## config.mk

```make
export PLATFORM = ihp-sg13g2
export DESIGN_NAME = spi_slave_mem
export DESIGN_NICKNAME = d
export VERILOG_FILES = /design/src/rtl/spi_slave_mem.sv
export SDC_FILE = /design/constraint.sdc
export NUM_CORES = 1
export LEC_CHECK = 0
export BUFFER_PORTS_ARGS = -buffer_cell sg13g2_buf_2
export CORE_AREA = 20 20 290 293
export DETAILED_ROUTE_END_ITERATION = 8
export DIE_AREA = 0 0 310 313
export GPL_ROUTABILITY_DRIVEN = 0
export GPL_TIMING_DRIVEN = 0
export MAX_ROUTING_LAYER = Metal4
export PLACE_DENSITY = 0.48
export SLEW_MARGIN = 20
export SYNTH_ARGS = -nofsm -noshare
export SYNTH_HDL_FRONTEND = slang
export SYNTH_SLANG_ARGS = --single-unit
```

## constraint.sdc

```tcl
create_clock -name clk -period 1.71 [get_ports clk]
set_input_delay 0.171 -clock clk [delete_from_list [all_inputs] [get_ports clk]]
set_output_delay 0.171 -clock clk [all_outputs]
set_load 0.005 [all_outputs]
```

## src/rtl/spi_slave_mem.sv

```systemverilog
// spi_slave_mem: SPI target for a 32x8 register file.
//
// Command frames arrive LSB first, one bit per clk while CS is low:
//   bits [1:0]  mode  (mode[1]=1 write, mode[0]=1 incremental read)
//   bits [6:2]  address
//   bits [14:7] write data (don't-care for reads)
//
// Read data is returned LSB first on a registered MISO that idles at 0, so
// several targets can share a wired-OR return line.
//
// The slot numbering below assumes the default ADDR_W=5 / DATA_W=8 layout.
//
// Optional feature: define SPI_SLAVE_WRPROT_EN to add a write-protect input
// `wp`. When it is high at the final write slot, the write is dropped and
// frame_err pulses instead of wr_done.

module spi_slave_mem #(
  parameter int                ADDR_W   = 5,
  parameter int                DATA_W   = 8,
  parameter logic [DATA_W-1:0] MEM_INIT = 8'h00
) (
  input  logic clk,
  input  logic rst,
  input  logic CS,
  input  logic MOSI,
`ifdef SPI_SLAVE_WRPROT_EN
  input  logic wp,
`endif
  output logic MISO,
  output logic busy,
  output logic wr_done,
  output logic frame_err
);

  localparam int DEPTH   = 2 ** ADDR_W;
  localparam int FRAME_W = 2 + ADDR_W + DATA_W;
  localparam int BIT_W   = $clog2(DATA_W);
  // The shifter keeps the previous DATA_W-1 bits; together with the live MOSI
  // bit that is one full write-data byte, and also covers mode+address.
  localparam int SH_W    = DATA_W - 1;

  // Slot numbers, counted from 0 at the first clk edge with CS low.
  localparam logic [4:0] SLOT_ADDR     = 5'(ADDR_W + 1);         // last address bit
  localparam logic [4:0] SLOT_WDATA    = 5'(FRAME_W - 1);        // last write-data bit
  localparam logic [4:0] SLOT_RD_FIRST = 5'(ADDR_W + 4);         // first read-data bit
  localparam logic [4:0] SLOT_RD_END   = 5'(ADDR_W + 4 + DATA_W); // trailing zero slot
  // Burst words are DATA_W+2 slots: a leading zero, data, a trailing zero.
  localparam logic [3:0] WORD_LAST     = 4'(DATA_W + 1);
  localparam logic [ADDR_W-1:0] ADDR_ONE = ADDR_W'(1);

  typedef enum logic [2:0] {
    S_IDLE,
    S_CMD,
    S_RD,
    S_BURST,
    S_WR_COMMIT,
    S_DONE
  } state_t;

  state_t              state_q, state_d;
  logic [4:0]          cnt_q, cnt_d;      // slot number of the next edge
  logic [3:0]          ws_q, ws_d;        // burst word slot of the next edge
  logic [SH_W-1:0]     sh_q, sh_d;        // most recent command bits, newest on top
  logic [ADDR_W-1:0]   addr_q, addr_d;
  logic                ovf_q, ovf_d;      // burst ran past the top address
  logic                incr_q, incr_d;    // mode[0] of the current read
  logic                miso_q, miso_d;
  logic                busy_q, busy_d;
  logic                wr_done_q, wr_done_d;
  logic                frame_err_q, frame_err_d;
  logic [DATA_W-1:0]   mem_q [DEPTH];
  logic [DATA_W-1:0]   mem_d [DEPTH];

  logic [DATA_W-1:0]   full_s;            // shifter plus the bit on MOSI this edge
  logic [ADDR_W-1:0]   cmd_addr_s;
  logic                cmd_wr_s;
  logic                cmd_incr_s;
  logic [DATA_W-1:0]   rd_data_s;
  logic [BIT_W-1:0]    rd_sel_s;
  logic                rd_bit_s;
  logic                wr_block_s;

  assign full_s     = {MOSI, sh_q};
  // At the address slot the newest ADDR_W+2 bits are address and mode.
  assign cmd_addr_s = full_s[DATA_W-1 -: ADDR_W];
  assign cmd_wr_s   = full_s[DATA_W-1-ADDR_W];
  assign cmd_incr_s = full_s[DATA_W-2-ADDR_W];

`ifdef SPI_SLAVE_WRPROT_EN
  assign wr_block_s = wp;
`else
  assign wr_block_s = 1'b0;
`endif

  // Select the read-data bit for the current slot; past the top address reads are zero.
  always_comb begin
    if (ovf_q) begin
      rd_data_s = {DATA_W{1'b0}};
    end else begin
      rd_data_s = mem_q[addr_q];
    end
    if (state_q == S_BURST) begin
      rd_sel_s = BIT_W'({1'b0, ws_q} - 5'd1);
    end else begin
      rd_sel_s = BIT_W'(cnt_q - SLOT_RD_FIRST);
    end
    rd_bit_s = rd_data_s[rd_sel_s];
  end

  // Next-state, datapath and output decode for the frame FSM.
  always_comb begin
    state_d     = state_q;
    cnt_d       = cnt_q;
    ws_d        = ws_q;
    sh_d        = sh_q;
    addr_d      = addr_q;
    ovf_d       = ovf_q;
    incr_d      = incr_q;
    miso_d      = 1'b0;
    wr_done_d   = 1'b0;
    frame_err_d = 1'b0;
    mem_d       = mem_q;

    if (CS) begin
      // Deselect always ends the frame; only an unfinished command is an error.
      state_d = S_IDLE;
      cnt_d   = 5'd0;
      ws_d    = 4'd0;
      ovf_d   = 1'b0;
      if (state_q == S_CMD) begin
        frame_err_d = 1'b1;
      end else begin
        frame_err_d = 1'b0;
      end
    end else begin
      case (state_q)
        S_IDLE: begin
          // Slot 0: first command bit.
          sh_d    = full_s[DATA_W-1:1];
          cnt_d   = 5'd1;
          state_d = S_CMD;
        end

        S_CMD: begin
          sh_d  = full_s[DATA_W-1:1];
          cnt_d = cnt_q + 5'd1;
          if (cnt_q == SLOT_ADDR) begin
            addr_d = cmd_addr_s;
            incr_d = cmd_incr_s;
            ovf_d  = 1'b0;
            if (cmd_wr_s) begin
              state_d = S_CMD;
            end else begin
              state_d = S_RD;
            end
          end else if (cnt_q == SLOT_WDATA) begin
            // Only writes stay in CMD this long; commit the whole byte at once.
            if (wr_block_s) begin
              frame_err_d = 1'b1;
              state_d     = S_DONE;
            end else begin
              mem_d[addr_q] = full_s;
              wr_done_d     = 1'b1;
              state_d       = S_WR_COMMIT;
            end
          end else begin
            state_d = S_CMD;
          end
        end

        S_RD: begin
          if ((cnt_q >= SLOT_RD_FIRST) && (cnt_q < SLOT_RD_END)) begin
            miso_d = rd_bit_s;
          end else begin
            miso_d = 1'b0;
          end
          if (cnt_q == SLOT_RD_END) begin
            if (incr_q) begin
              state_d = S_BURST;
              ws_d    = 4'd0;
              if (addr_q == {ADDR_W{1'b1}}) begin
                ovf_d = 1'b1;
              end else begin
                addr_d = addr_q + ADDR_ONE;
              end
            end else begin
              state_d = S_DONE;
            end
          end else begin
            cnt_d = cnt_q + 5'd1;
          end
        end

        S_BURST: begin
          if ((ws_q != 4'd0) && (ws_q != WORD_LAST)) begin
            miso_d = rd_bit_s;
          end else begin
            miso_d = 1'b0;
          end
          if (ws_q == WORD_LAST) begin
            ws_d = 4'd0;
            // Address saturates at the top; later words read as zero.
            if (addr_q == {ADDR_W{1'b1}}) begin
              ovf_d = 1'b1;
            end else begin
              addr_d = addr_q + ADDR_ONE;
            end
          end else begin
            ws_d = ws_q + 4'd1;
          end
        end

        S_WR_COMMIT: begin
          state_d = S_DONE;
        end

        S_DONE: begin
          // Extra clocks with CS still low are ignored.
          state_d = S_DONE;
        end

        default: begin
          state_d = S_IDLE;
        end
      endcase
    end

    busy_d = (state_d != S_IDLE) && (state_d != S_DONE);
  end

  // Control and output registers.
  always_ff @(posedge clk or negedge rst) begin
    if (!rst) begin
      state_q     <= S_IDLE;
      cnt_q       <= 5'd0;
      ws_q        <= 4'd0;
      sh_q        <= {SH_W{1'b0}};
      addr_q      <= {ADDR_W{1'b0}};
      ovf_q       <= 1'b0;
      incr_q      <= 1'b0;
      miso_q      <= 1'b0;
      busy_q      <= 1'b0;
      wr_done_q   <= 1'b0;
      frame_err_q <= 1'b0;
    end else begin
      state_q     <= state_d;
      cnt_q       <= cnt_d;
      ws_q        <= ws_d;
      sh_q        <= sh_d;
      addr_q      <= addr_d;
      ovf_q       <= ovf_d;
      incr_q      <= incr_d;
      miso_q      <= miso_d;
      busy_q      <= busy_d;
      wr_done_q   <= wr_done_d;
      frame_err_q <= frame_err_d;
    end
  end

  // Register file; every word returns to MEM_INIT on reset.
  always_ff @(posedge clk or negedge rst) begin
    if (!rst) begin
      for (int i = 0; i < DEPTH; i++) begin
        mem_q[i] <= MEM_INIT;
      end
    end else begin
      for (int i = 0; i < DEPTH; i++) begin
        mem_q[i] <= mem_d[i];
      end
    end
  end

  assign MISO      = miso_q;
  assign busy      = busy_q;
  assign wr_done   = wr_done_q;
  assign frame_err = frame_err_q;

endmodule

```

# Word-level counts from Yosys, hierarchy flattened
# Index checks and enable logic that the tools add are counted.
[word_totals] regBits=286 out_inout_bits=4 inputBits=4 word_cells=145
[op_classes] mux=48 reduce_logical=20 order_cmp=5 addsub=5 n_bitwise=3 eq_ne=21
[ops] op="$bwmux 256" n=1
[ops] op="$bmux 8 s5" n=1
[ops] op="$demux 8 s5" n=1
[ops] op="$mux 5" n=7
[ops] op="$mux 8" n=4
[ops] op="$pmux 5 s3" n=2
[ops] op="$mux 3" n=6
[ops] op="$mux 1" n=16
[ops] op="$mux 4" n=4
[ops] op="$pmux 3 s5" n=1
[ops] op="$ne 3x3->1 const B" n=4
[ops] op="$reduce_bool 4->1" n=3
[ops] op="$add 5x1->5 const B" n=2
[ops] op="$eq 5x5->1 const B" n=2
[ops] op="$reduce_bool 3->1" n=3
[ops] op="$pmux 4 s2" n=1
[ops] op="$eq 3x2->1 const B" n=2
[ops] op="$eq 3x3->1 const B" n=2
[ops] op="$ge 6x6->1 const B" n=1
[ops] op="$lt 6x1->1 const B" n=1
[ops] op="$ne 3x2->1 const B" n=2
[ops] op="$not 5->6" n=1
[ops] op="$reduce_and 3->1" n=2
[ops] op="$reduce_and 6->1" n=1
[ops] op="other kinds (23)" n=32

# Logic depth before layout (Yosys ltp)
# Gate-level depths: netlist of run 1.
[logic_depth] ltp_word=10 ltp_mapped=10 mapped_depth_nobuf=7

# Worst setup path before layout of run 1
# Ideal clock, no wire load.
[synth_timing] kind="register -> register" start="register addr_q[0]" end="register miso_q (netlist: MISO)" n_path_buf=3 t_required_ns=1.588 setup_slack_ns=0.279 path_stages_with_launch=10 setup_time_ns=0.122 arrival_time_ns=1.308 synth_period_minus_slack_ns=1.431 cell_sequence="dfrbpq_1 buf_1 buf_4 buf_4 mux4_1 mux2_1 a221oi_1 a22oi_1 a221oi_1 nor4_1"
[synth_via] elab_chain_len=10 word_cells_on_any_way=11 classes_between="mux (10); bitwise (1)"
[synth_rtl] item="start, declared" line="64" source="logic [ADDR_W-1:0] addr_q, addr_d;"
[synth_rtl] item="start signal, assigned" line="238" source="addr_q <= {ADDR_W{1'b0}};"
[synth_rtl] item="start signal, assigned" line="250" source="addr_q <= addr_d;"
[synth_rtl] item="$not 5->6 (not written as such) (*)" line="100" source="rd_data_s = mem_q[addr_q];"
[synth_rtl] item="$bmux 8 s5 (*)" line="100"
[synth_rtl] item="$mux 8 (not written as such) (*) (2 in series)" line="100"
[synth_rtl] item="$mux 8 (*)" line="97" source="if (ovf_q) begin"
[synth_rtl] item="$bmux 1 s3 (*)" line="107" source="rd_bit_s = rd_data_s[rd_sel_s];"
[synth_rtl] item="$mux 1 (not written as such) (*)" line="107"
[synth_rtl] item="$mux 1 (on tied branches)" line="195, 172"
[synth_rtl] item="$pmux 1 s2 (*)" line="136" source="case (state_q)"
[synth_rtl] item="$mux 1 (*)" line="124" source="if (CS) begin"
[synth_rtl] item="net miso_d" line="67" source="logic miso_q, miso_d;"
[synth_rtl] item="end signal, assigned" line="253" source="miso_q <= miso_d;"
[synth_rtl] item="end, declared" line="67"
# Mark *: on every way through the listed nets, which the timed path passes. The rest lies on a longest branch. The select of a mux whose other input is x is not followed.
# A chain may end at the register's enable or synchronous reset.

# Worst setup path in the final report of run 1
[layout_timing] start="register addr_q[1]" end="register miso_q (netlist: MISO)"
# The elaborated chain is that of the path after synthesis.

==> impl_metrics.ini, run 1 <==
[clock_network]
clkSinkCount = 286
numCtsBuffers = 45
clk_latency_ns = 0.31
h-tree-depth = 3
clkTransAtPathRegs_ns = 0.03
cts-root-buf = buf_8
postCtsHoldBufs = 0
cts_tree = done
cts.path.max_buffers = 3

[layout]
fillCellCount = 4186
n_antenna_cell = 0
drive_gt1_frac = 0.152
nets = 1232
register_area_mm2 = 0.0140
syn2layout_area_growth_pct = 15.0
multi_input_area_mm2 = 0.0101
finalInstanceArea_mm2 = 0.0291

[place]
hpwl_um = 44800
portBuffers = 5
pre_cts_slack_ns = -1.27
placed_area_mm2 = 0.0261

[setup_path]
arrival_ns = 1.89
worst-setup-path-type = register to register
critPathLaunchType = register
cp_data_required_time_ns = 1.90
critPathMaxFanout = 8
endpoint_kind = register

[power]
power.share.clock = 0.369
leakage_nw = 2930
pwr-share-comb = 0.054
p_sw_mw = 2.69
p_int_mw = 13.1
vdd_drop_max_mv = 6.52
power_density_mw_per_mm2 = 542
p_seq_frac = 0.577
swShare = 0.170

[timing]
slew_viol_final = 0
hold_viol_final = 0
fin_crit_sh = 0.990
skew_ns = 0.00786
rsz0062_at_grt = yes
setup_viol = 0
setup_ws_ns = 0.0174
relSlewSlack = 0.855
fmax_mhz = 591
period_needed_ns = 1.69
drv_fanout = 0
fin_tns_setup_ns = 0
tightest_slew_ns = 0.363

[drt]
routed_wl_um = 60800
drtPass1Iterations = 4
drt_iter0_markers = 569
post_drt_wl_per_cell_um = 49.4
vias = 9033
dr_wl_metal4_um = 1570
ant_nets = 0
wl_metal2_um = 30300
viasPerCell = 7.34
drc = 0
wl_metal3_um = 28900

[hold_path]
hold_class = input port to register

[yosys]
synth_warnings = 1
synth.area.top_cells = dfrbpq_1 55%, mux2_1 22%, mux4_1 7.7%
synth_top_area_share = 0.554
postSynthAreaPerCell_um2 = 24.2
synth_seq_cells = 286
yosysSeqAreaShare = 0.554
yosys.area.top_type = dfrbpq_1
syn_nets = 1049
syn_area_mm2 = 0.0253
syn_inst = 1045
yosysUniqueCellTypes = 34

[floorplanning]
taps = 0
core.rowCount = 71
initial_core_util = 0.349
ios = 8
dieArea_mm2 = 0.0970
fp.dieH_um = 313
die_w_um = 310
fp.coreArea_mm2 = 0.0724

[global_routing]
track_usage = 0.113
grt_max_degree = 9
antenna_found_initial = 0
grt_first_pass_wirelength_um = 86400
grt_pass1_vias = 9849
globalRouteOverflowTotal = 0

[job]
drv_cap = 0

[run_status]
status = finished clean
[synth_stat cells (all sizes together)]
cell and count:
and3 2, o21ai 23, a21o 5, nor3 13
nor4 5, a21oi 17, inv 15, a221oi 6
mux4 51, nor2 34, xor2 1, or2 1
dfrbpq 286, nand2b 12, nand2 54, a22oi 28
buf 112, nand4 9, or3 4, or4 1
xnor2 6, and2 13, mux2 300, nor2b 17
nand3b 3, nand3 27
[cell families (layout without fill, tap and decap cells)]
kind of cell | Yosys count | after routing | synth area share
compound gates | 79 | 79 | 0.0323
xor+xnor | 7 | 7 | 0.00402
buf+inv | 127 | 313 | 0.0495
flops | 286 | 286 | 0.554
mux | 351 | 351 | 0.292
simple gates | 195 | 195 | 0.0684
[layout make-up]
class | count | area share
clock inverter | 1 | 0.000250
multi-input combinational | 632 | 0.348
clock buffer | 49 | 0.0697
timing repair buffer | 139 | 0.0505
sequential | 286 | 0.482
buffer | 109 | 0.0465
inverter | 15 | 0.00287
[registers in the layout, summed over array words and instances, names as in the netlist]
register and flops:
ovf_q 1, incr_q 1, ws_q 4, MISO 1, wr_done 1, mem_q 256, sh_q 7, state_q 3
busy 1, cnt_q 5, addr_q 5, frame_err 1
[stage by stage]
stage	power, mW	utilization	std cells	hold WS, ns
2_1_floorplan	9.53	-	1045	0.268
3_3_place_gp	9.99	0.350	1050	0.302
3_5_place_dp	10.0	0.361	1156	0.309
6_report	15.8	0.402	1231	0.127
5_1_grt	16.1	0.402	1231	0.0969
4_1_cts	15.8	0.400	1232	0.103
[power groups by stage]
stage	clock network [mW]	logic [mW]	registers (mW)
2_1_floorplan	0	0.340	9.19
3_5_place_dp	0	0.836	9.18
4_1_cts	5.84	0.858	9.11
5_1_grt	6.10	0.929	9.11
6_report	5.83	0.846	9.11
3_3_place_gp	0	0.724	9.27
[routing by layer]
| metal | up-vias | part of all wire | track usage |
|---|---|---|---|
| Metal1 | 4425 | - | - |
| Metal2 | 4418 | 0.50 | 0.193 |
| Metal3 | 190 | 0.48 | 0.138 |
| Metal4 | 0 | 0.026 | 0.00207 |
| Metal5 | - | 0 | - |
[cells in the final DEF, fill, tap and decap left out, drive strengths merged]
master	netlist	routed
a21oi	17	17
or4	1	1
nand2b	12	12
nand2	54	54
inv	15	16
a22oi	28	28
buf	112	297
xnor2	6	6
o21ai	23	23
nor4	5	5
mux2	300	300
nand3b	3	3
a21o	5	5
and3	2	2
nand3	27	27
or3	4	4
mux4	51	51
nand4	9	9
or2	1	1
nor3	13	13
a221oi	6	6
xor2	1	1
dfrbpq	286	286
nor2	34	34
nor2b	17	17
and2	13	13
[worst paths after layout]
check,from,cells after the start,slack (ns),endpoint
max,addr_q[1],10,0.02,MISO
min,CS,3,0.13,incr_q
max reg2reg,addr_q[1],10,0.02,MISO
min reg2reg,mem_q[162],1,0.31,mem_q[162]
max in group asynchronous,rst,6,0.44,mem_q[100]
min in group asynchronous,rst,3,0.42,mem_q[247]
[what timing repair did]
action | CTS | global route
pin swaps | 11 | 8
resized for setup | 95 | 26
endpoints found under the setup margin | 262 | 207
setup buffers | 28 | 1
[critical path: stages (launching register included)]
cell	delay (ns)
dfrbpq_2	0.20
buf_8	0.09
buf_8	0.09
buf_4	0.12
buf_8	0.10
mux2_1	0.17
mux4_1	0.27
a22oi_1	0.17
a221oi_1	0.14
nor3_2	0.15
nor4_2	0.07
(Power assumes the default switching activity.)
==> inputs of run 2 (changes only) <==
--- a/config.mk
+++ b/config.mk
@@ -12,7 +12,7 @@
 export GPL_ROUTABILITY_DRIVEN = 0
 export GPL_TIMING_DRIVEN = 0
 export MAX_ROUTING_LAYER = Metal4
-export PLACE_DENSITY = 0.48
+export PLACE_DENSITY = 0.5
 export SLEW_MARGIN = 20
 export SYNTH_ARGS = -nofsm -noshare
 export SYNTH_HDL_FRONTEND = slang
==> constraint.sdc (replaced) <==
create_clock -name clk -period 1.5 [get_ports clk]
set_input_delay 0.15 -clock clk [delete_from_list [all_inputs] [get_ports clk]]
set_output_delay 0.15 -clock clk [all_outputs]
set_load 0.005 [all_outputs]
==> run 2 against run 1 <==
- the run now ends with negative setup slack unresolved
- final area is 2.2% higher
- global-route usage is 0.21 points lower
- critical path depth stayed put
- wire length is 0.65% lower
- hold slack worse by 0.021 ns
- maximum frequency is 0.66% higher
- first-iteration DRC count is 28% lower
- sequential share of layout area is 1.1 points lower
- final cell count is 1.2% higher
- count of clock-buffer cells in the layout stayed put
- highest routed layer unchanged
==> impl_metrics.ini, run 2 (same netlist as run 1, synthesis figures left out) <==
[setup_path]
reg2reg_from = addr_q[1]
arrival_ns = 1.85
cp_data_required_time_ns = 1.66
endpoint_kind = register
crit_path_top_delay_cell = a221oi_1
worst-setup-path-type = register to register
regToRegSetupSlack_ns = -0.18
crit_chain = buf_8 -> buf_16 -> buf_8 -> buf_16 -> mux2_1 -> mux4_1 -> a22oi_1 -> a221oi_1 -> nor3_2 -> nor4_2
critPathMaxFanout = 8
critPathLaunchType = register
critPathLaunch = addr_q[1]
cpPeakStageDelay_ns = 0.27

[clock_network]
postCtsHoldBufs = 0
cts_tree = done
clkTransAtPathRegs_ns = 0.03
numCtsBuffers = 45
clkSinkCount = 286
clk_latency_ns = 0.32
cts.path.max_buffers = 3
cts-root-buf = buf_8
h-tree-depth = 3

[global_routing]
grt_pass1_vias = 9873
grt_max_degree = 9
grt_first_pass_wirelength_um = 85600
track_usage = 0.111
globalRouteOverflowTotal = 0
antenna_found_initial = 0

[floorplanning]
taps = 0
ios = 8
dieArea_mm2 = 0.0970
die_w_um = 310
fp.dieH_um = 313
core.rowCount = 71
fp.coreArea_mm2 = 0.0724
initial_core_util = 0.349

[layout]
fillCellCount = 4168
syn2layout_area_growth_pct = 17.5
largest_reg_flops = 256
layout_commonest_cell = mux2_1
drive_gt1_frac = 0.181
instances_no_fill = 1246
top_register = mem_q
layout_common_cells = 298 x mux2_1, 283 x dfrbpq_1, 147 x buf_1
reg_top3 = mem_q: 256 flops, sh_q: 7 flops
n_antenna_cell = 0
nets = 1247

[drt]
vias = 9134
drtPass1Iterations = 4
wl_metal2_um = 30000
post_drt_wl_per_cell_um = 48.5
wl_metal3_um = 28600
drt_iter0_markers = 412
viasPerCell = 7.33
drc = 0
routed_wl_um = 60400
ant_nets = 0
dr_wl_metal4_um = 1770

[timing]
fin_crit_sh = 1.12
fin_tns_setup_ns = -23.65
tightest_slew_ns = 0.418
setup_viol = 257
relSlewSlack = 0.833
skew_ns = 0.0119
slew_viol_final = 0
rsz0062_at_grt = yes
setup_ws_ns = -0.182
drv_fanout = 0
fmax_mhz = 595
hold_viol_final = 0
period_needed_ns = 1.68

[place]
hpwl_um = 44000
dp.cells = 1157
portBuffers = 5

[run_status]
status = complete, but fails checks
violations = negative setup slack

[power]
vdd_drop_max_mv = 10.7
leakage_nw = 2900
power_density_mw_per_mm2 = 605

[hold_path]
hold_class = input port to register
min_from = CS

[job]
drv_cap = 0
## run 2: cell types whose count changed in the layout (fill, tap and decap cells not counted)
cell,before,now
buf_8,34,60
buf_16,47,52
buf_2,28,36
buf_4,41,17
nor2b_1,15,13
nor2b_2,2,4
nand2_1,46,24
nand2_2,8,30
## run 2: layout make-up
cell class	count	area (um2)	share of cell area
repair buffers	154	1810	0.0607
clock inverters	1	7.26	0.000244
flip-flops and latches	286	14000	0.471
multi-input cells	632	10200	0.344
inverters	15	83.5	0.00281
clock buffers	49	2030	0.0681
plain buffers	109	1580	0.0532
## run 2: worst max-delay path: cells and delay by family (launching register included)
kind            cells  cell delay, ns
compound gates      2            0.41
buf+inv             4            0.35
flops               1            0.19
mux                 2            0.37
simple gates        2            0.21
## run 2: repair_timing
| action | 4_1_cts | 5_1_grt |
|---|---|---|
| setup buffers | 32 | 10 |
| resized for setup | 166 | 24 |
| setup endpoints to repair | 272 | 264 |
| pin swaps | 32 | 21 |
## run 2: worst paths after layout
kind                                   end  cells after the start
worst max-delay path                  MISO                     10
worst min-delay path                incr_q                      3
worst max register to register        MISO                     10
worst min register to register       ovf_q                      2
max in group asynchronous       mem_q[101]                      5
min in group asynchronous         cnt_q[2]                      3
## run 2: power breakdown
| group | internal [mW] | switching [mW] |
|---|---|---|
| logic | 0.250 | 0.727 |
| clock network | 4.30 | 2.34 |
| registers | 10.4 | 0.00773 |
| total | 14.9 | 3.07 |
## run 2: routing by layer
metal   global-route usage  part of all wire
Metal3               0.137              0.47
Metal2               0.186              0.50
Metal4             0.00361             0.029
Metal5                   -                 0
## run 2: stage by stage
step,hold WS [ns],total power [mW],cell area [um2],setup slack [ns],utilization
6_report,0.106,18.0,29700,-0.182,0.411
5_1_grt,0.0654,18.4,29700,-0.271,0.411
4_1_cts,0.0710,18.0,29500,-0.207,0.407
3_5_place_dp,0.309,11.4,26100,-1.35,0.361
3_3_place_gp,0.301,11.4,25300,-2.53,0.350
2_1_floorplan,0.247,10.9,25300,0.0691,-
==> inputs of run 3 (changes only) <==
--- a/config.mk
+++ b/config.mk
@@ -13,6 +13,7 @@
 export GPL_TIMING_DRIVEN = 0
 export MAX_ROUTING_LAYER = Metal4
 export PLACE_DENSITY = 0.5
+export SETUP_SLACK_MARGIN = 0.3
 export SLEW_MARGIN = 20
 export SYNTH_ARGS = -nofsm -noshare
 export SYNTH_HDL_FRONTEND = slang
==> run 3 against run 2 <==
- the flow still finishes with violations (negative setup slack)
- maximum frequency decreased by 5.5%
- clock skew increased by 0.0036 ns
- critical path depth unchanged
- highest routed layer unchanged
==> impl_metrics.ini, run 3 (same netlist as run 1, synthesis figures left out) <==
[drt]
wl_metal2_um = 30000
vias = 9427
drt_iter0_markers = 533
post_drt_wl_per_cell_um = 48.3
routed_wl_um = 61700
wl_metal3_um = 29200
ant_nets = 0
drtPass1Iterations = 5
viasPerCell = 7.38
drc = 0
dr_wl_metal4_um = 2430

[floorplanning]
fp.coreArea_mm2 = 0.0724
die_w_um = 310
initial_core_util = 0.349
taps = 0
core.rowCount = 71
fp.dieH_um = 313
dieArea_mm2 = 0.0970
ios = 8

[setup_path]
critPathMaxFanout = 8
critPathLaunchType = register
arrival_ns = 1.96
worst-setup-path-type = register to register
cp_data_required_time_ns = 1.68
ff2ff_path_depth = 10
endpoint_kind = register

[layout]
layout_commonest_cell = mux2_1
n_antenna_cell = 0
reg_top3 = mem_q: 256 flops, sh_q: 7 flops
drive_gt1_frac = 0.203
layout_common_cells = 300 x mux2_1, 285 x dfrbpq_1, 158 x buf_1
instances_no_fill = 1278
syn2layout_area_growth_pct = 19.1
fillCellCount = 4139
nets = 1279
largest_reg_flops = 256
top_register = mem_q
finalInstanceArea_mm2 = 0.0301

[timing]
drv_fanout = 0
tightest_slew_ns = 0.409
fin_tns_setup_ns = -33.68
hold_viol_final = 0
rsz0062_at_grt = yes
fin_crit_sh = 1.19
skew_ns = 0.0155
fmax_mhz = 562
slew_viol_final = 0
setup_ws_ns = -0.280
relSlewSlack = 0.837
period_needed_ns = 1.78
setup_viol = 267

[power]
p_total_mw = 18.0
power_density_mw_per_mm2 = 598
vdd_drop_max_mv = 7.83
leakage_nw = 2890

[job]
drv_cap = 0

[place]
portBuffers = 5
hpwl_um = 44500
dp.cells = 1158
placed_area_mm2 = 0.0263

[run_status]
violations = negative setup slack
status = complete, but fails checks

[clock_network]
clkSinkCount = 286
cts_tree = done
h-tree-depth = 3
clk_latency_ns = 0.32
clkTransAtPathRegs_ns = 0.03
cts.path.max_buffers = 3
numCtsBuffers = 45
cts-root-buf = buf_8

[hold_path]
hold_depth = 3
hold_class = input port to register

[global_routing]
grt_max_degree = 9
globalRouteOverflowTotal = 0
grt_pass1_vias = 10300
track_usage = 0.114
grt_first_pass_wirelength_um = 88100
antenna_found_initial = 0
run 3: cell types whose count changed in the layout (fill, tap and decap cells not counted), sizes merged:
cell,before,now
buf,312,344
run 3: layout make-up:
class,instances,area (um2),area share
plain buffers,112,1620,0.0538
clock buffers,49,2030,0.0673
clock inverters,1,7.26,0.000241
inverters,15,88.9,0.00295
multi-input cells,632,10300,0.341
flip-flops and latches,286,14000,0.465
repair buffers,183,2090,0.0693
run 3: timing repair:
item	CTS	global route
pin swaps	50	22
setup buffers	63	7
resized for setup	179	24
hold endpoints to repair	0	0
hold buffers	0	0
gates cloned	0	0
setup endpoints to repair	293	313
run 3: stage by stage:
step	worst slack, ns	utilization	hold slack, ns
5_1_grt	-0.370	0.416	0.201
3_3_place_gp	-2.65	0.352	0.302
3_5_place_dp	-1.34	0.363	0.309
4_1_cts	-0.253	0.415	0.168
2_1_floorplan	0.203	-	0.247
6_report	-0.280	0.416	0.206
run 3: critical path, cell delays in order (launching register included):
cell and delay (ns):
dfrbpq_1 0.16, buf_1 0.14, buf_2 0.15, buf_1 0.32
mux4_1 0.27, nand2_1 0.06, o21ai_1 0.05, a21oi_1 0.16
a21oi_1 0.14, nor3_2 0.13, nor4_2 0.06
run 3: per-layer routing:
| layer | vias to the layer above | share of wire | GRT usage |
|---|---|---|---|
| Metal5 | - | 0 | - |
| Metal4 | 0 | 0.039 | 0.00308 |
| Metal1 | 4516 | - | - |
| Metal2 | 4614 | 0.49 | 0.192 |
| Metal3 | 297 | 0.47 | 0.141 |
run 3: worst paths after layout:
check	start	slack (ns)	endpoint
min in group asynchronous	rst	0.38	mem_q[59]
max in group asynchronous	rst	0.39	mem_q[136]
min reg2reg	mem_q[227]	0.31	mem_q[227]
min	MOSI	0.21	addr_q[4]
max	addr_q[2]	-0.28	MISO
max reg2reg	addr_q[2]	-0.28	MISO
run 3: report_power, final:
group	total (mW)	internal, mW	switching [mW]
Clock	6.63	4.30	2.32
Combinational	1.02	0.279	0.739
Sequential	10.4	10.4	0.00743
Total	18.0	15.0	3.07
